===== config.mk =====
export PLATFORM = ihp-sg13g2
export DESIGN_NAME = branch_unit
export DESIGN_NICKNAME = d
export VERILOG_FILES = /design/src/rtl/branch_unit_pkg.sv /design/src/rtl/branch_unit_ret_stack.sv /design/src/rtl/branch_unit.sv
export SDC_FILE = /design/constraint.sdc
export NUM_CORES = 1
export LEC_CHECK = 0
export BUFFER_PORTS_ARGS = -buffer_cell sg13g2_buf_2
export CORE_MARGIN = 20
export CORE_UTILIZATION = 49
export CTS_CLUSTER_SIZE = 6
export DETAILED_ROUTE_END_ITERATION = 12
export PLACE_DENSITY = 0.75
export SLEW_MARGIN = 20
export SYNTH_ARGS = -nofsm -noshare
export SYNTH_HDL_FRONTEND = slang
export SYNTH_SLANG_ARGS = --single-unit

===== constraint.sdc =====
create_clock -name clk -period 1.3 [get_ports clk]
set_input_delay 0.065 -clock clk [delete_from_list [all_inputs] [get_ports clk]]
set_output_delay 0.065 -clock clk [all_outputs]
set_load 0.1 [all_outputs]

===== src/rtl/branch_unit_pkg.sv =====
// Shared branch-code and ALU flag definitions used by the ALU, decoder and branch unit.
package jmp_defs;

    localparam int JMP_TYPE_W = 5;

    localparam logic [JMP_TYPE_W-1:0] JMP_FORCE = 5'd0;
    localparam logic [JMP_TYPE_W-1:0] JMP_E     = 5'd1;
    localparam logic [JMP_TYPE_W-1:0] JMP_NE    = 5'd2;
    localparam logic [JMP_TYPE_W-1:0] JMP_A     = 5'd3;
    localparam logic [JMP_TYPE_W-1:0] JMP_AE    = 5'd4;
    localparam logic [JMP_TYPE_W-1:0] JMP_B     = 5'd5;
    localparam logic [JMP_TYPE_W-1:0] JMP_BE    = 5'd6;
    localparam logic [JMP_TYPE_W-1:0] JMP_G     = 5'd7;
    localparam logic [JMP_TYPE_W-1:0] JMP_GE    = 5'd8;
    localparam logic [JMP_TYPE_W-1:0] JMP_L     = 5'd9;
    localparam logic [JMP_TYPE_W-1:0] JMP_LE    = 5'd10;
    localparam logic [JMP_TYPE_W-1:0] JMP_S     = 5'd11;
    localparam logic [JMP_TYPE_W-1:0] JMP_NS    = 5'd12;
    localparam logic [JMP_TYPE_W-1:0] JMP_O     = 5'd13;
    localparam logic [JMP_TYPE_W-1:0] JMP_NO    = 5'd14;
    localparam logic [JMP_TYPE_W-1:0] JMP_CRZ   = 5'd15;
    localparam logic [JMP_TYPE_W-1:0] JMP_CRNZ  = 5'd16;
    localparam logic [JMP_TYPE_W-1:0] JMP_LOOP  = 5'd17;
    localparam logic [JMP_TYPE_W-1:0] JMP_CALL  = 5'd18;
    localparam logic [JMP_TYPE_W-1:0] JMP_RET   = 5'd19;

    // Bit positions inside the 16-bit ALU flag word (x86 layout).
    localparam int ALUF_CF = 0;
    localparam int ALUF_ZF = 6;
    localparam int ALUF_SF = 7;
    localparam int ALUF_OF = 11;

    typedef enum logic {
        OUT_EMPTY = 1'b0,
        OUT_FULL  = 1'b1
    } out_state_e;

endpackage


===== src/rtl/branch_unit_ret_stack.sv =====
// LIFO of return addresses; the caller guarantees push/pop are legal.
module ret_stack #(
    parameter int AW    = 16,
    parameter int DEPTH = 4,
    localparam int SPW  = $clog2(DEPTH) + 1
) (
    input  logic          clk,
    input  logic          rst,
    input  logic          push,
    input  logic          pop,
    input  logic [AW-1:0] din,
    output logic [AW-1:0] dout,
    output logic          full,
    output logic          empty,
    output logic [SPW-1:0] sp
);

    localparam logic [SPW-2:0] IDX_ONE = 1;

    logic [AW-1:0]  mem [DEPTH];
    logic [SPW-1:0] sp_q;
    logic [SPW-2:0] wr_idx;
    logic [SPW-2:0] top_idx;

    assign wr_idx  = sp_q[SPW-2:0];
    // When full the low bits wrap to 0, so top_idx still lands on DEPTH-1.
    assign top_idx = sp_q[SPW-2:0] - IDX_ONE;

    always_ff @(posedge clk or posedge rst) begin
        if (rst) begin
            sp_q <= '0;
        end else if (push) begin
            sp_q <= sp_q + SPW'(1);
        end else if (pop) begin
            sp_q <= sp_q - SPW'(1);
        end
    end

    always_ff @(posedge clk) begin
        if (push) begin
            mem[wr_idx] <= din;
        end
    end

    assign dout  = mem[top_idx];
    assign full  = (sp_q == SPW'(DEPTH));
    assign empty = (sp_q == '0);
    assign sp    = sp_q;

endmodule


===== src/rtl/branch_unit.sv =====
// Registered branch resolver: flag/count-register conditions, hardware loop counter,
// call/return stack and per-response fault reporting, one-cycle latency.
module branch_unit
    import jmp_defs::*;
#(
    parameter int AW    = 16,
    parameter int DW    = 16,
    parameter int DEPTH = 4,
    localparam int SPW  = $clog2(DEPTH) + 1
) (
    input  logic                  clk,
    input  logic                  rst,
    input  logic                  req_valid,
    output logic                  req_ready,
    input  logic [JMP_TYPE_W-1:0] br_type,
    input  logic [AW-1:0]         target,
    input  logic [AW-1:0]         pc_i,
    input  logic [15:0]           flag,
    input  logic                  cr_load,
    input  logic [DW-1:0]         cr_din,
    output logic                  resp_valid,
    input  logic                  resp_ready,
    output logic                  taken,
    output logic [AW-1:0]         pc_o,
    output logic                  fault,
    output logic [DW-1:0]         cr_o,
    output logic [SPW-1:0]        sp_o
);

    function automatic logic eval_flags(input logic [JMP_TYPE_W-1:0] code,
                                        input logic [15:0] f);
        logic zf, cf, sf, of;
        logic res;
        zf  = f[ALUF_ZF];
        cf  = f[ALUF_CF];
        sf  = f[ALUF_SF];
        of  = f[ALUF_OF];
        res = 1'b0;
        case (code)
            JMP_FORCE: res = 1'b1;
            JMP_E:     res = zf;
            JMP_NE:    res = !zf;
            JMP_A:     res = !cf && !zf;
            JMP_AE:    res = !cf;
            JMP_B:     res = cf;
            JMP_BE:    res = cf || zf;
            JMP_G:     res = !zf && (sf == of);
            JMP_GE:    res = (sf == of);
            JMP_L:     res = (sf != of);
            JMP_LE:    res = zf || (sf != of);
            JMP_S:     res = sf;
            JMP_NS:    res = !sf;
            JMP_O:     res = of;
            JMP_NO:    res = !of;
            default:   res = 1'b0;
        endcase
        return res;
    endfunction

    out_state_e    state_q, state_n;
    logic          vld_p1;
    logic          taken_p1;
    logic          fault_p1;
    logic [AW-1:0] pc_p1;
    logic [DW-1:0] cr_q;

    logic          accept;
    logic          cond;
    logic          flt;
    logic [AW-1:0] pc_next;
    logic          cr_nz;
    logic          stk_push, stk_pop, stk_full, stk_empty;
    logic [AW-1:0] stk_dout;

    assign vld_p1    = (state_q == OUT_FULL);
    assign req_ready = !vld_p1 || resp_ready;
    assign accept    = req_valid && req_ready;
    assign cr_nz     = (cr_q != '0);

    // Stage 0: resolve condition, fault and next PC from the request and current state
    always_comb begin
        cond    = 1'b0;
        flt     = 1'b0;
        pc_next = pc_i;
        case (br_type)
            JMP_CRZ:  cond = !cr_nz;
            JMP_CRNZ: cond = cr_nz;
            JMP_LOOP: cond = cr_nz;
            JMP_CALL: begin
                cond = !stk_full;
                flt  = stk_full;
            end
            JMP_RET: begin
                cond = !stk_empty;
                flt  = stk_empty;
            end
            default: begin
                if (br_type <= JMP_NO) begin
                    cond = eval_flags(br_type, flag);
                end else begin
                    flt = 1'b1;
                end
            end
        endcase
        if (cond) begin
            pc_next = (br_type == JMP_RET) ? stk_dout : target;
        end
    end

    assign stk_push = accept && (br_type == JMP_CALL) && !stk_full;
    assign stk_pop  = accept && (br_type == JMP_RET) && !stk_empty;

    ret_stack #(
        .AW    (AW),
        .DEPTH (DEPTH)
    ) u_ret_stack (
        .clk   (clk),
        .rst   (rst),
        .push  (stk_push),
        .pop   (stk_pop),
        .din   (pc_i),
        .dout  (stk_dout),
        .full  (stk_full),
        .empty (stk_empty),
        .sp    (sp_o)
    );

    // A load in the same cycle as an accepted LOOP overrides the decrement.
    always_ff @(posedge clk or posedge rst) begin
        if (rst) begin
            cr_q <= '0;
        end else if (cr_load) begin
            cr_q <= cr_din;
        end else if (accept && (br_type == JMP_LOOP) && cr_nz) begin
            cr_q <= cr_q - DW'(1);
        end
    end

    always_ff @(posedge clk or posedge rst) begin
        if (rst) begin
            state_q <= OUT_EMPTY;
        end else begin
            state_q <= state_n;
        end
    end

    always_comb begin
        state_n = state_q;
        case (state_q)
            OUT_EMPTY: if (accept) state_n = OUT_FULL;
            OUT_FULL:  if (resp_ready && !accept) state_n = OUT_EMPTY;
            default:   state_n = OUT_EMPTY;
        endcase
    end

    // Stage 1: response register, reloaded only on accept so it holds under backpressure
    always_ff @(posedge clk or posedge rst) begin
        if (rst) begin
            taken_p1 <= 1'b0;
            fault_p1 <= 1'b0;
            pc_p1    <= '0;
        end else if (accept) begin
            taken_p1 <= cond;
            fault_p1 <= flt;
            pc_p1    <= pc_next;
        end
    end

    assign resp_valid = vld_p1;
    assign taken      = taken_p1;
    assign fault      = fault_p1;
    assign pc_o       = pc_p1;
    assign cr_o       = cr_q;

endmodule


==> results of run 1 <==
[Yosys cell counts (all sizes together)]
| cell type | number |
|---|---|
| mux4 | 16 |
| o21ai | 39 |
| or2 | 2 |
| and3 | 2 |
| tiehi | 1 |
| nand4 | 33 |
| and2 | 20 |
| nand3 | 7 |
| nor2b | 6 |
| nor4 | 8 |
| or4 | 1 |
| inv | 15 |
| nor3 | 7 |
| a22oi | 7 |
| a221oi | 2 |
| a21o | 4 |
| a21oi | 9 |
| nand3b | 5 |
| and4 | 3 |
| dlygate4sd2 | 2 |
| nor2 | 11 |
| buf | 43 |
| dfrbpq | 102 |
| nand2 | 76 |
| xor2 | 7 |
| mux2 | 97 |
| xnor2 | 7 |
| nand2b | 8 |
[metal layers]
| metal | track usage, % | part of all wire [%] | vias to the layer above |
|---|---|---|---|
| Metal1 | - | - | 2501 |
| Metal2 | 23.6 | 53 | 2322 |
| Metal3 | 13.5 | 43 | 182 |
| Metal4 | 0.353 | 4.4 | 0 |
| Metal5 | 0 | 0 | - |
[worst max path at each step]
stage               startpoint                      to  cells after the start
floorplan           resp_valid  u_ret_stack.mem[0][10]                      8
global placement       cr_o[3]                 pc_o[8]                      7
detailed placement    cr_o[11]                pc_o[15]                      7
CTS                    cr_o[6]                 pc_o[3]                      7
global route           cr_o[4]                pc_o[11]                      7
finish                 cr_o[4]                 pc_o[6]                      7
[sequential cells by signal, summed over array words and instances, names as in the netlist]
name / flops
fault: 1
taken: 1
resp_valid: 1
cr_o: 16
u_ret_stack.sp: 3
pc_o: 16
u_ret_stack.mem: 64
[layout by cell type (no fill, tap or decap), drive strengths merged]
cell type	n
inv	25
dfrbpq	102
xnor2	7
buf	210
a21o	4
nand2	76
tiehi	64
or2	2
mux4	16
mux2	97
nand4	33
nand2b	8
nor3	7
a21oi	9
nor2	11
nand3b	5
a221oi	2
and2	20
o21ai	39
and3	2
a22oi	7
nand3	7
xor2	7
dlygate4sd3	34
nor2b	6
or4	1
nor4	8
and4	3
[logic make-up (layout without fill, tap and decap cells)]
| family | count (synthesis) | after routing |
|---|---|---|
| mux | 113 | 113 |
| flops | 102 | 102 |
| compound gates | 61 | 61 |
| simple gates | 189 | 189 |
| other cells | 1 | 64 |
| xor+xnor | 14 | 14 |
| buf+inv | 60 | 269 |
[final cells by class]
type / count / area (sq um) / share of cell area (%)
Tie cell: 64 / 464 / 3.37
Clock buffer: 17 / 749 / 5.44
Clock inverter: 10 / 54.4 / 0.395
Inverter: 15 / 83.5 / 0.606
Multi-Input combinational cell: 377 / 4990 / 36.3
Sequential cell: 102 / 5000 / 36.4
Timing Repair Buffer: 227 / 2420 / 17.6
[repair_timing]
item                                    4_1_cts  5_1_grt
pin swaps                                    25       10
hold endpoints to repair                     57        0
resized for setup                            10       10
hold buffers                                 34        0
setup buffers                                 3        3
endpoints found under the setup margin       24       66
[power by group]
group | switching (mW) | total (mW) | internal (mW)
combinational | 1.11 | 1.71 | 0.602
clock | 0.941 | 2.81 | 1.86
sequential | 0.133 | 4.79 | 4.66
total | 2.18 | 9.30 | 7.12
[metrics by stage]
| step | TNS, ns | utilization [%] | area, sq um | power [mW] | std cells |
|---|---|---|---|---|---|
| floorplan | -36.05 | - | 11400 | 6.02 | 603 |
| global placement | -0.0252 | 57.9 | 12200 | 6.39 | 746 |
| detailed placement | -0.739 | 57.9 | 12200 | 6.43 | 746 |
| CTS | -0.178 | 64.7 | 13700 | 9.32 | 810 |
| global route | -4.63 | 65.0 | 13800 | 9.57 | 812 |
| finish | -2.78 | 65.0 | 13800 | 9.30 | 812 |
[worst max-delay path, cell delays in order (launching register included)]
cell and delay [ns]:
dfrbpq_2 0.19, nor4_2 0.25, and4_2 0.27, a21o_2 0.14
and3_2 0.18, buf_8 0.10, nand4_1 0.12, nand4_1 0.08
==> metrics.txt, run 1 <==
# TYPE chip_impl_metric gauge
chip_impl_info{name="critical_path.endpoint_type",value="register"} 1
chip_impl_info{name="synth.top_cells.by_area",value="dfrbpq_1, mux2_1, mux4_1"} 1
chip_impl_metric{name="clk_sinks",unit=""} 102
chip_impl_metric{name="global_route.usage.total",unit="%"} 9.06
chip_impl_metric{name="gr-total-overflow",unit=""} 0
chip_impl_metric{name="ios",unit=""} 113
chip_impl_metric{name="finClkSkew",unit="ns"} 0.00583
chip_impl_metric{name="finalSetupViolations",unit=""} 28
chip_impl_info{name="rsz0062_at_grt",value="yes"} 1
chip_impl_info{name="hold_path_class",value="in -> reg"} 1
chip_impl_metric{name="hold_slack",unit="ns"} 0.0129
chip_impl_metric{name="tapcell.inserted",unit=""} 0
chip_impl_metric{name="synth.area.mux_share",unit="%"} 22.2
chip_impl_metric{name="initial_core_util",unit="%"} 50.5
chip_impl_info{name="timing.setup.critical_path_class",value="reg -> reg"} 1
chip_impl_metric{name="layout.filler_cells",unit=""} 985
chip_impl_info{name="timing.hold.worst_endpoint",value="u_ret_stack.mem[1][7]"} 1
chip_impl_metric{name="critical_path_peak_fanout",unit=""} 8
chip_impl_metric{name="avgRoutedWirePerCell",unit="um"} 29.3
chip_impl_metric{name="area.growth.synth_to_final",unit="%"} 28.8
chip_impl_metric{name="grt_first_pass_wirelength",unit="um"} 37000
chip_impl_info{name="hold_start",value="pc_i[7]"} 1
chip_impl_metric{name="drv_fanout",unit=""} 1
chip_impl_metric{name="power.leakage",unit="nW"} 573
chip_impl_metric{name="syn_avg_cell_area",unit="sq um"} 19.8
chip_impl_metric{name="grt_start_max_net_pins",unit=""} 17
chip_impl_info{name="top_cell_type_by_total_area_after_synthesis",value="dfrbpq_1"} 1
chip_impl_metric{name="metal4WireLength",unit="um"} 1040
chip_impl_metric{name="report.final.slew_viol_count",unit=""} 0
chip_impl_metric{name="wl_metal2",unit="um"} 12600
chip_impl_metric{name="vias_in_the_first_global_route",unit=""} 5094
chip_impl_metric{name="worstMarginPinSlew",unit="ns"} 0.244
chip_impl_info{name="combinational_family_with_the_most_area_after_synthesis",value="multiplexers"} 1
chip_impl_metric{name="critical_path_required",unit="ns"} 1.47
chip_impl_metric{name="worst_slack",unit="ns"} -0.154
chip_impl_metric{name="layout-drive-gt1-share",unit="%"} 22.4
chip_impl_info{name="status",value="finished with violations"} 1
chip_impl_metric{name="globalplace.congestion",unit=""} 0.560
chip_impl_metric{name="chipWidth",unit="um"} 188
chip_impl_metric{name="die-height",unit="um"} 188
chip_impl_metric{name="cts_made_buffers",unit=""} 17
chip_impl_metric{name="drc_violations_left",unit=""} 0
chip_impl_metric{name="final_cycle_utilization_of_the_critical_path",unit="%"} 112
chip_impl_info{name="critPathLaunchType",value="register"} 1
chip_impl_info{name="worstReg2RegStart",value="cr_o[4]"} 1
chip_impl_metric{name="clkTransAtPathRegs",unit="ns"} 0.03
chip_impl_metric{name="core_area",unit="sq um"} 21200
chip_impl_metric{name="dr_total_vias",unit=""} 5005
chip_impl_metric{name="synth_compound_gate_area_share",unit="%"} 5.60
chip_impl_metric{name="clk_latency",unit="ns"} 0.30
chip_impl_metric{name="seq_area_frac_synth",unit="%"} 46.7
chip_impl_metric{name="rows",unit=""} 38
chip_impl_metric{name="post_synth_and_or_nand_nor_area_fraction",unit="%"} 16.4
chip_impl_metric{name="slew_hr",unit="%"} 90.3
chip_impl_metric{name="synth_cells",unit=""} 540
chip_impl_metric{name="post_synth_instance_area",unit="sq um"} 10700
chip_impl_metric{name="vias_per_cell",unit=""} 6.16
chip_impl_metric{name="overall_die_area",unit="sq um"} 35200
chip_impl_metric{name="hold_path_depth",unit=""} 2
chip_impl_metric{name="dr.pass1.iters",unit=""} 5
chip_impl_metric{name="max_clock_freq",unit="MHz"} 688
chip_impl_metric{name="synthDistinctLibCells",unit=""} 40
chip_impl_metric{name="r2r.worst_path.cells",unit=""} 7
chip_impl_metric{name="num-nets-final",unit=""} 878
chip_impl_metric{name="synth-xor-area-share",unit="%"} 1.90
chip_impl_metric{name="vdd_drop_max",unit="V"} 0.0179
chip_impl_metric{name="worst_ep_arrival_time",unit="ns"} 1.62
chip_impl_metric{name="drt_iter0_markers",unit=""} 238
chip_impl_metric{name="post-route-min-period",unit="ns"} 1.45
chip_impl_metric{name="post_detail_place_hpwl",unit="um"} 18000
chip_impl_metric{name="power_per_unit_of_standard_cell_area",unit="nW/um^2"} 676
chip_impl_metric{name="yosys_warnings",unit=""} 1
chip_impl_metric{name="antenna-diode-count",unit=""} 0
chip_impl_metric{name="cts_max_path_buffers",unit=""} 2
chip_impl_metric{name="drt_wl_total",unit="um"} 23800
chip_impl_metric{name="dp_slack",unit="ns"} -0.0649
chip_impl_metric{name="drv_cap",unit=""} 0
chip_impl_metric{name="initial_antenna_violation_count",unit=""} 0
chip_impl_metric{name="htree_levels",unit=""} 4
chip_impl_metric{name="setup.reg_to_reg.worst_slack",unit="ns"} -0.15
chip_impl_metric{name="routed-wl-metal3",unit="um"} 10100
chip_impl_metric{name="synth_seq_cells",unit=""} 102
chip_impl_metric{name="hold_viol",unit=""} 0
chip_impl_info{name="failed_checks",value="max-fanout violations, negative setup slack"} 1
chip_impl_info{name="ctsRootBufferMaster",value="buf_8"} 1
chip_impl_info{name="tritoncts",value="done"} 1
chip_impl_info{name="regToRegEndpoint",value="pc_o[6]"} 1
chip_impl_metric{name="synth.top_cell.area_share",unit="%"} 46.7
chip_impl_metric{name="ant_nets",unit=""} 0
chip_impl_metric{name="io_buffer_count",unit=""} 100
Power figures use the tool's default switching activity.
==> run 2, diff against run 1 <==
--- a/config.mk
+++ b/config.mk
@@ -10,6 +10,8 @@
 export CORE_UTILIZATION = 49
 export CTS_CLUSTER_SIZE = 6
 export DETAILED_ROUTE_END_ITERATION = 12
+export HOLD_SLACK_MARGIN = 0.05
+export MAX_ROUTING_LAYER = Metal4
 export PLACE_DENSITY = 0.75
 export SLEW_MARGIN = 20
 export SYNTH_ARGS = -nofsm -noshare
==> run 2 against run 1 <==
The run still ends with max-fanout violations, negative setup slack unresolved. Largest power group unchanged. Combinational power is essentially flat. Register-to-register slack improved by 0.07 ns. Critical path type unchanged. Clock-buffer cell count did not move. Non-clock buffer count grew 7. Fmax grew 4.9%. Global-route usage increased by 3.6 points. Total power about the same.
==> metrics.txt, run 2 (synthesis gave the netlist of run 1 again) <==
# TYPE chip_impl_metric gauge
chip_impl_metric{name="worstMarginPinSlew",unit="ns"} 0.241
chip_impl_metric{name="rows",unit=""} 38
chip_impl_metric{name="worstSetupPathDepth",unit=""} 7
chip_impl_info{name="status",value="finished with violations"} 1
chip_impl_metric{name="vias_in_the_first_global_route",unit=""} 5149
chip_impl_metric{name="worst_ep_arrival_time",unit="ns"} 1.56
chip_impl_metric{name="worst_slack",unit="ns"} -0.0852
chip_impl_metric{name="clk_latency",unit="ns"} 0.30
chip_impl_metric{name="place.detailed.instances",unit=""} 746
chip_impl_metric{name="drt_wl_total",unit="um"} 24000
chip_impl_info{name="registers.top_by_ff_count",value="u_ret_stack.mem"} 1
chip_impl_metric{name="dr.pass1.iters",unit=""} 4
chip_impl_metric{name="area.growth.synth_to_final",unit="%"} 29.8
chip_impl_metric{name="clk_sinks",unit=""} 102
chip_impl_info{name="rsz0062_at_grt",value="yes"} 1
chip_impl_info{name="critical-path-slowest-cell",value="and4_2"} 1
chip_impl_metric{name="die-height",unit="um"} 188
chip_impl_info{name="ctsRootBufferMaster",value="buf_8"} 1
chip_impl_metric{name="vdd_drop_max",unit="V"} 0.0103
chip_impl_metric{name="ant_nets",unit=""} 0
chip_impl_metric{name="switching_share",unit="%"} 23.4
chip_impl_metric{name="tapcell.inserted",unit=""} 0
chip_impl_metric{name="globalplace.congestion",unit=""} 0.699
chip_impl_info{name="critical_path.endpoint_type",value="register"} 1
chip_impl_metric{name="antenna-diode-count",unit=""} 0
chip_impl_metric{name="power_frac_clock",unit="%"} 30.1
chip_impl_metric{name="initial_antenna_violation_count",unit=""} 0
chip_impl_info{name="failed_checks",value="max-fanout violations, negative setup slack"} 1
chip_impl_metric{name="cts_made_buffers",unit=""} 17
chip_impl_metric{name="post_detail_place_hpwl",unit="um"} 18000
chip_impl_info{name="layout.cells.most_common",value="buf_2"} 1
chip_impl_metric{name="overall_die_area",unit="sq um"} 35200
chip_impl_metric{name="p_int",unit="mW"} 7.13
chip_impl_metric{name="post-route-cell-area",unit="sq um"} 13900
chip_impl_metric{name="avgRoutedWirePerCell",unit="um"} 29.2
chip_impl_metric{name="clkTransAtPathRegs",unit="ns"} 0.03
chip_impl_metric{name="finalSetupViolations",unit=""} 23
chip_impl_metric{name="ios",unit=""} 113
chip_impl_info{name="hold_path_class",value="in -> reg"} 1
chip_impl_metric{name="dp_slack",unit="ns"} -0.0649
chip_impl_metric{name="global_route.usage.total",unit="%"} 12.6
chip_impl_metric{name="critical_path_peak_fanout",unit=""} 8
chip_impl_metric{name="power.total",unit="mW"} 9.31
chip_impl_info{name="cp-endpoint",value="pc_o[6]"} 1
chip_impl_metric{name="num-nets-final",unit=""} 885
chip_impl_metric{name="cp_num_buf_inv",unit=""} 1
chip_impl_metric{name="htree_levels",unit=""} 4
chip_impl_metric{name="report.final.slew_viol_count",unit=""} 0
chip_impl_info{name="tritoncts",value="done"} 1
chip_impl_metric{name="r2r.worst_path.cells",unit=""} 7
chip_impl_metric{name="max_clock_freq",unit="MHz"} 722
chip_impl_metric{name="setup_total_negative_slack",unit="ns"} -1.09
chip_impl_metric{name="placed_area",unit="sq um"} 12200
chip_impl_info{name="regToRegEndpoint",value="pc_o[6]"} 1
chip_impl_metric{name="setup.reg_to_reg.worst_slack",unit="ns"} -0.09
chip_impl_info{name="cpLargestDelayFamily",value="simple AND/OR/NAND/NOR gates"} 1
chip_impl_metric{name="grt_first_pass_wirelength",unit="um"} 37300
chip_impl_metric{name="initial_core_util",unit="%"} 50.5
chip_impl_metric{name="cts_max_path_buffers",unit=""} 2
chip_impl_metric{name="critical_path_required",unit="ns"} 1.47
chip_impl_metric{name="post-route-min-period",unit="ns"} 1.39
chip_impl_metric{name="layout.cells.non_filler",unit=""} 819
chip_impl_info{name="timing.setup.critical_path_class",value="reg -> reg"} 1
chip_impl_metric{name="total_switching_power",unit="mW"} 2.17
chip_impl_metric{name="grt_start_max_net_pins",unit=""} 17
chip_impl_metric{name="core_area",unit="sq um"} 21200
chip_impl_metric{name="layout-drive-gt1-share",unit="%"} 22.3
chip_impl_info{name="worstReg2RegStart",value="cr_o[4]"} 1
chip_impl_metric{name="drt_iter0_markers",unit=""} 257
chip_impl_info{name="final_cell_mix",value="buf_2, dfrbpq_1, mux2_1"} 1
chip_impl_metric{name="io_buffer_count",unit=""} 100
chip_impl_metric{name="gr-total-overflow",unit=""} 0
chip_impl_metric{name="final_cycle_utilization_of_the_critical_path",unit="%"} 107
chip_impl_info{name="startpoint",value="cr_o[4]"} 1
chip_impl_metric{name="finClkSkew",unit="ns"} 0.00596
chip_impl_metric{name="vias_per_cell",unit=""} 6.11
chip_impl_metric{name="cp_slowest_stage_delay",unit="ns"} 0.25
chip_impl_metric{name="sequentialPowerShare",unit="%"} 51.4
chip_impl_metric{name="drv_fanout",unit=""} 1
chip_impl_info{name="critPathLaunchType",value="register"} 1
chip_impl_metric{name="fin_util",unit="%"} 65.6
chip_impl_metric{name="hold_viol",unit=""} 0
chip_impl_metric{name="slew_hr",unit="%"} 90.4
chip_impl_metric{name="power_per_unit_of_standard_cell_area",unit="nW/um^2"} 671
chip_impl_metric{name="drc_violations_left",unit=""} 0
chip_impl_metric{name="drv_cap",unit=""} 0
chip_impl_metric{name="largest_reg_flops",unit=""} 64
chip_impl_metric{name="part_of_the_total_power_dissipated_in_combinational_logic",unit="%"} 18.5
chip_impl_metric{name="chipWidth",unit="um"} 188
chip_impl_info{name="crit_top_cell",value="nand4_1"} 1
chip_impl_info{name="crit_chain",value="nor4_2 > and4_2 > a21o_2 > and3_2 > buf_8 > nand4_1 > nand4_1"} 1
chip_impl_metric{name="dr_total_vias",unit=""} 5003
chip_impl_metric{name="hold_slack",unit="ns"} 0.0648
chip_impl_metric{name="power.leakage",unit="nW"} 568
run 2: cell count changes in the layout (fill, tap and decap cells not counted), sizes merged:
| cell | previous run | this run |
|---|---|---|
| dlygate4sd3 | 34 | 41 |
run 2: power groups by stage:
| stage | registers [mW] | logic (mW) | clock network, mW |
|---|---|---|---|
| finish | 4.79 | 1.72 | 2.80 |
| detailed placement | 4.82 | 1.61 | 0 |
| CTS | 4.79 | 1.71 | 2.84 |
| global placement | 4.81 | 1.58 | 0 |
| floorplan | 5.35 | 0.676 | 0 |
| global route | 4.81 | 1.82 | 2.96 |
run 2: final cells by class:
cell class | instances | area, sq um
clock buffer | 17 | 749
clock inverter | 10 | 54.4
fill | 976 | 7290
inverter | 15 | 83.5
multi-input combinational | 377 | 4990
sequential | 102 | 5000
tie | 64 | 464
timing repair buffer | 234 | 2530
run 2: worst min path at each step:
stage	from	end	slack, ns	cells after the start
3_5_place_dp	cr_din[6]	cr_o[6]	0.24	3
3_3_place_gp	cr_din[14]	cr_o[14]	0.23	3
4_1_cts	target[6]	pc_o[6]	0.05	4
6_report	target[8]	pc_o[8]	0.06	4
2_1_floorplan	cr_din[14]	cr_o[14]	0.16	2
5_1_grt	target[2]	pc_o[2]	0.06	4
run 2: per-layer routing:
layer / up-vias / track usage (%) / routed length (um)
Metal3: 166 / 13.5 / 10100
Metal4: 0 / 0.328 / 1090
Metal1: 2513 / - / -
Metal5: - / - / 0
Metal2: 2324 / 23.8 / 12700
run 2: tightest hold or removal path: stages:
cell,delay [ns]
buf_2,0.06
and2_1,0.08
o21ai_1,0.05
nand4_1,0.04
run 2: what timing repair did:
item / 4_1_cts / 5_1_grt
hold buffers: 41 / 0
setup buffers: 3 / 3
setup endpoints to repair: 24 / 67
gates resized for setup: 10 / 11
pin swaps: 25 / 10
hold endpoints to repair: 88 / 0
==> run 3, diff against run 2 <==
--- a/config.mk
+++ b/config.mk
@@ -5,6 +5,7 @@
 export SDC_FILE = /design/constraint.sdc
 export NUM_CORES = 1
 export LEC_CHECK = 0
+export ABC_AREA = 1
 export BUFFER_PORTS_ARGS = -buffer_cell sg13g2_buf_2
 export CORE_MARGIN = 20
 export CORE_UTILIZATION = 49
@@ -12,8 +13,9 @@
 export DETAILED_ROUTE_END_ITERATION = 12
 export HOLD_SLACK_MARGIN = 0.05
 export MAX_ROUTING_LAYER = Metal4
-export PLACE_DENSITY = 0.75
+export PLACE_DENSITY = 0.76
 export SLEW_MARGIN = 20
 export SYNTH_ARGS = -nofsm -noshare
 export SYNTH_HDL_FRONTEND = slang
 export SYNTH_SLANG_ARGS = --single-unit
+export TNS_END_PERCENT = 50
==> run 3 against run 2 <==
The run still ends with max-fanout violations, negative setup slack unresolved. Critical path type unchanged. Sequential share of layout area grew 1.6 points. Sequential power grew 4%. Combinational power grew 26%. Clock skew shrank 0.0024 ns. Highest routed layer unchanged. Clock power grew 2%. Wire length shrank 6.0%. Register-to-register slack lost 0.09 ns. Sequential cell count is the same. Area after synthesis shrank 9.6%. Fmax shrank 5.8%. Largest cell class unchanged. Cell area shrank 4.1%. First-iteration DRC count grew 11%.
==> metrics.txt, run 3 <==
# TYPE chip_impl_metric gauge
chip_impl_metric{name="layout.filler_cells",unit=""} 897
chip_impl_metric{name="post_synth_instance_area",unit="sq um"} 9660
chip_impl_info{name="synth_ff_type",value="dfrbpq_1"} 1
chip_impl_metric{name="global_route.usage.total",unit="%"} 12.9
chip_impl_metric{name="wl_metal2",unit="um"} 11500
chip_impl_info{name="tritoncts",value="done"} 1
chip_impl_metric{name="grt_first_pass_wirelength",unit="um"} 35300
chip_impl_metric{name="ios",unit=""} 113
chip_impl_metric{name="tapcell.inserted",unit=""} 0
chip_impl_metric{name="layout-drive-gt1-share",unit="%"} 27.2
chip_impl_metric{name="area.sequential",unit="sq um"} 5010
chip_impl_metric{name="initial_antenna_violation_count",unit=""} 0
chip_impl_metric{name="synth_cells",unit=""} 653
chip_impl_metric{name="power.leakage",unit="nW"} 457
chip_impl_metric{name="post_detail_place_hpwl",unit="um"} 17200
chip_impl_metric{name="ant_nets",unit=""} 0
chip_impl_metric{name="cts_max_path_buffers",unit=""} 2
chip_impl_metric{name="drv_cap",unit=""} 0
chip_impl_info{name="rsz0062_at_grt",value="yes"} 1
chip_impl_metric{name="report.final.slew_viol_count",unit=""} 0
chip_impl_info{name="layout.cells.most_common",value="buf_2"} 1
chip_impl_metric{name="yosys_warnings",unit=""} 1
chip_impl_metric{name="routed-wl-metal3",unit="um"} 10000
chip_impl_metric{name="dr_total_vias",unit=""} 5230
chip_impl_metric{name="place.detailed.instances",unit=""} 881
chip_impl_info{name="status",value="finished with violations"} 1
chip_impl_metric{name="die-height",unit="um"} 180
chip_impl_metric{name="seq_area_frac_synth",unit="%"} 51.7
chip_impl_metric{name="rows",unit=""} 36
chip_impl_metric{name="worstMarginPinSlew",unit="ns"} 0.231
chip_impl_metric{name="worst_slack",unit="ns"} -0.171
chip_impl_metric{name="overall_die_area",unit="sq um"} 32500
chip_impl_metric{name="drt_wl_total",unit="um"} 22500
chip_impl_metric{name="vdd_drop_max",unit="V"} 0.00874
chip_impl_info{name="synth_most_common_cell",value="nand2_1"} 1
chip_impl_metric{name="clk_latency",unit="ns"} 0.30
chip_impl_metric{name="multi_input_comb_area",unit="sq um"} 4140
chip_impl_metric{name="critical_path_required",unit="ns"} 1.48
chip_impl_info{name="timing.setup.critical_path_class",value="reg -> reg"} 1
chip_impl_info{name="final_cell_mix",value="buf_2, nand2_1, o21ai_1"} 1
chip_impl_metric{name="synth_seq_cells",unit=""} 102
chip_impl_metric{name="finClkSkew",unit="ns"} 0.00357
chip_impl_metric{name="slew_hr",unit="%"} 90.8
chip_impl_info{name="registers.top_by_ff_count",value="u_ret_stack.mem"} 1
chip_impl_metric{name="finalSetupViolations",unit=""} 33
chip_impl_metric{name="clkTransAtPathRegs",unit="ns"} 0.03
chip_impl_metric{name="worst_ep_arrival_time",unit="ns"} 1.65
chip_impl_metric{name="dr.pass1.iters",unit=""} 4
chip_impl_metric{name="initial_core_util",unit="%"} 50.6
chip_impl_metric{name="grt_start_max_net_pins",unit=""} 17
chip_impl_metric{name="syn_avg_cell_area",unit="sq um"} 14.8
chip_impl_info{name="synth.top_cells.by_area",value="dfrbpq_1, nand2_1, o21ai_1"} 1
chip_impl_metric{name="hold_slack",unit="ns"} 0.0669
chip_impl_metric{name="io_buffer_count",unit=""} 100
chip_impl_metric{name="post-route-min-period",unit="ns"} 1.47
chip_impl_metric{name="area.growth.synth_to_final",unit="%"} 37.7
chip_impl_metric{name="final_cycle_utilization_of_the_critical_path",unit="%"} 113
chip_impl_info{name="ctsRootBufferMaster",value="buf_8"} 1
chip_impl_metric{name="max_clock_freq",unit="MHz"} 680
chip_impl_metric{name="vias_per_cell",unit=""} 5.53
chip_impl_metric{name="largest_reg_flops",unit=""} 64
chip_impl_metric{name="globalplace.congestion",unit=""} 0.712
chip_impl_metric{name="critical_path_peak_fanout",unit=""} 8
chip_impl_metric{name="clk_sinks",unit=""} 102
chip_impl_info{name="failed_checks",value="max-fanout violations, negative setup slack"} 1
chip_impl_metric{name="synthDistinctLibCells",unit=""} 28
chip_impl_metric{name="power_per_unit_of_standard_cell_area",unit="nW/um^2"} 751
chip_impl_metric{name="gr-total-overflow",unit=""} 0
chip_impl_metric{name="hold_viol",unit=""} 0
chip_impl_metric{name="layout.cells.non_filler",unit=""} 945
chip_impl_metric{name="core_area",unit="sq um"} 19100
chip_impl_metric{name="antenna-diode-count",unit=""} 0
chip_impl_metric{name="vias_in_the_first_global_route",unit=""} 5428
chip_impl_info{name="hold_path_class",value="in -> reg"} 1
chip_impl_info{name="top_cell_type_by_total_area_after_synthesis",value="dfrbpq_1"} 1
chip_impl_metric{name="avgRoutedWirePerCell",unit="um"} 23.8
chip_impl_metric{name="chipWidth",unit="um"} 180
chip_impl_metric{name="cts_made_buffers",unit=""} 17
chip_impl_info{name="critical_path.endpoint_type",value="register"} 1
chip_impl_metric{name="drt_iter0_markers",unit=""} 285
chip_impl_metric{name="num-nets-final",unit=""} 1006
chip_impl_info{name="synth.cells.most_frequent",value="nand2_1, o21ai_1, dfrbpq_1"} 1
chip_impl_info{name="critPathLaunchType",value="register"} 1
chip_impl_metric{name="synth.top_cell.area_share",unit="%"} 51.7
chip_impl_metric{name="htree_levels",unit=""} 4
chip_impl_metric{name="drv_fanout",unit=""} 1
chip_impl_metric{name="drc_violations_left",unit=""} 0
chip_impl_metric{name="metal4WireLength",unit="um"} 1050
run 3: changes by cell type after synthesis, sizes merged, moves of 19 or more:
cell and change:
a22oi +27, and2 -19, inv +44, mux2 -95, nand2 +100, nand3 +54
nand4 -33, nor2 +25, o21ai +69
run 3: metal layers:
| layer | GRT usage [%] | up-vias | share of wire (%) |
|---|---|---|---|
| Metal1 | - | 2754 | - |
| Metal2 | 23.0 | 2330 | 51 |
| Metal3 | 14.8 | 146 | 44 |
| Metal4 | 0.357 | 0 | 4.7 |
| Metal5 | - | - | 0 |
run 3: timing repair:
| action | in CTS | in global routing |
|---|---|---|
| hold endpoints to repair | 75 | 0 |
| setup endpoints to repair | 33 | 54 |
| hold buffers | 29 | 0 |
| setup buffers | 3 | 0 |
| pin swaps | 12 | 11 |
| resized for setup | 11 | 9 |
run 3: worst max-delay path, cell delays in order (launching register included):
cell      delay [ns]
dfrbpq_2        0.19
nor2_2          0.08
nand2_2         0.06
nor3_2          0.09
nand3_1         0.14
nor3_2          0.11
nand3_1         0.15
nor2b_1         0.11
nor2_2          0.09
nand2_2         0.08
buf_8           0.11
nand2_2         0.05
nand3_1         0.05
nand2_1         0.05
run 3: path summary, 6_finish.rpt:
path                            slack [ns]                     to                   from  depth (start not counted)
worst max-delay path                 -0.17               pc_o[15]                cr_o[0]                         13
max in group asynchronous             0.80               cr_o[10]                    rst                          4
worst min-delay path                  0.07                cr_o[6]              cr_din[6]                          5
min in group asynchronous             0.16                pc_o[7]                    rst                          2
worst max register to register       -0.17               pc_o[15]                cr_o[0]                         13
worst min register to register        0.29  u_ret_stack.mem[3][3]  u_ret_stack.mem[3][3]                          2
run 3: kinds of logic (layout without fill, tap and decap cells):
kind of cell / after synthesis / count (layout) / synth area share, %
and+or+nand+nor: 291 / 291 / 24.1
AOI/OAI and AO/OA: 155 / 155 / 15.2
DFF: 102 / 102 / 51.7
buffers and inverters: 95 / 324 / 7.48
xor gates and xnor gates: 7 / 7 / 1.05
muxes: 2 / 2 / 0.394
other: 1 / 64 / 0.0751
run 3: stage by stage:
stage | instance area, sq um | util, % | TNS, ns | worst slack, ns | power, mW
global route | 13300 | 69.8 | -8.19 | -0.309 | 10.3
floorplan | 10500 | - | -37.49 | -0.409 | 6.37
CTS | 13300 | 69.6 | -2.97 | -0.152 | 10.0
global placement | 11900 | 62.4 | -1.54 | -0.0724 | 7.04
finish | 13300 | 69.8 | -3.93 | -0.171 | 9.99
detailed placement | 11900 | 62.4 | -5.49 | -0.164 | 7.10
run 3: area by class of cell:
type                       count  area share, %
sequential                   102           37.7
inverter                      59           2.60
timing repair buffer         233           18.8
tie                           64           3.49
clock inverter                10          0.409
clock buffer                  22           5.90
multi-input combinational    455           31.1
run 3: where the power goes:
part           internal [mW]  switching [mW]
clock                   1.91           0.940
sequential              4.81           0.177
combinational          0.668            1.49
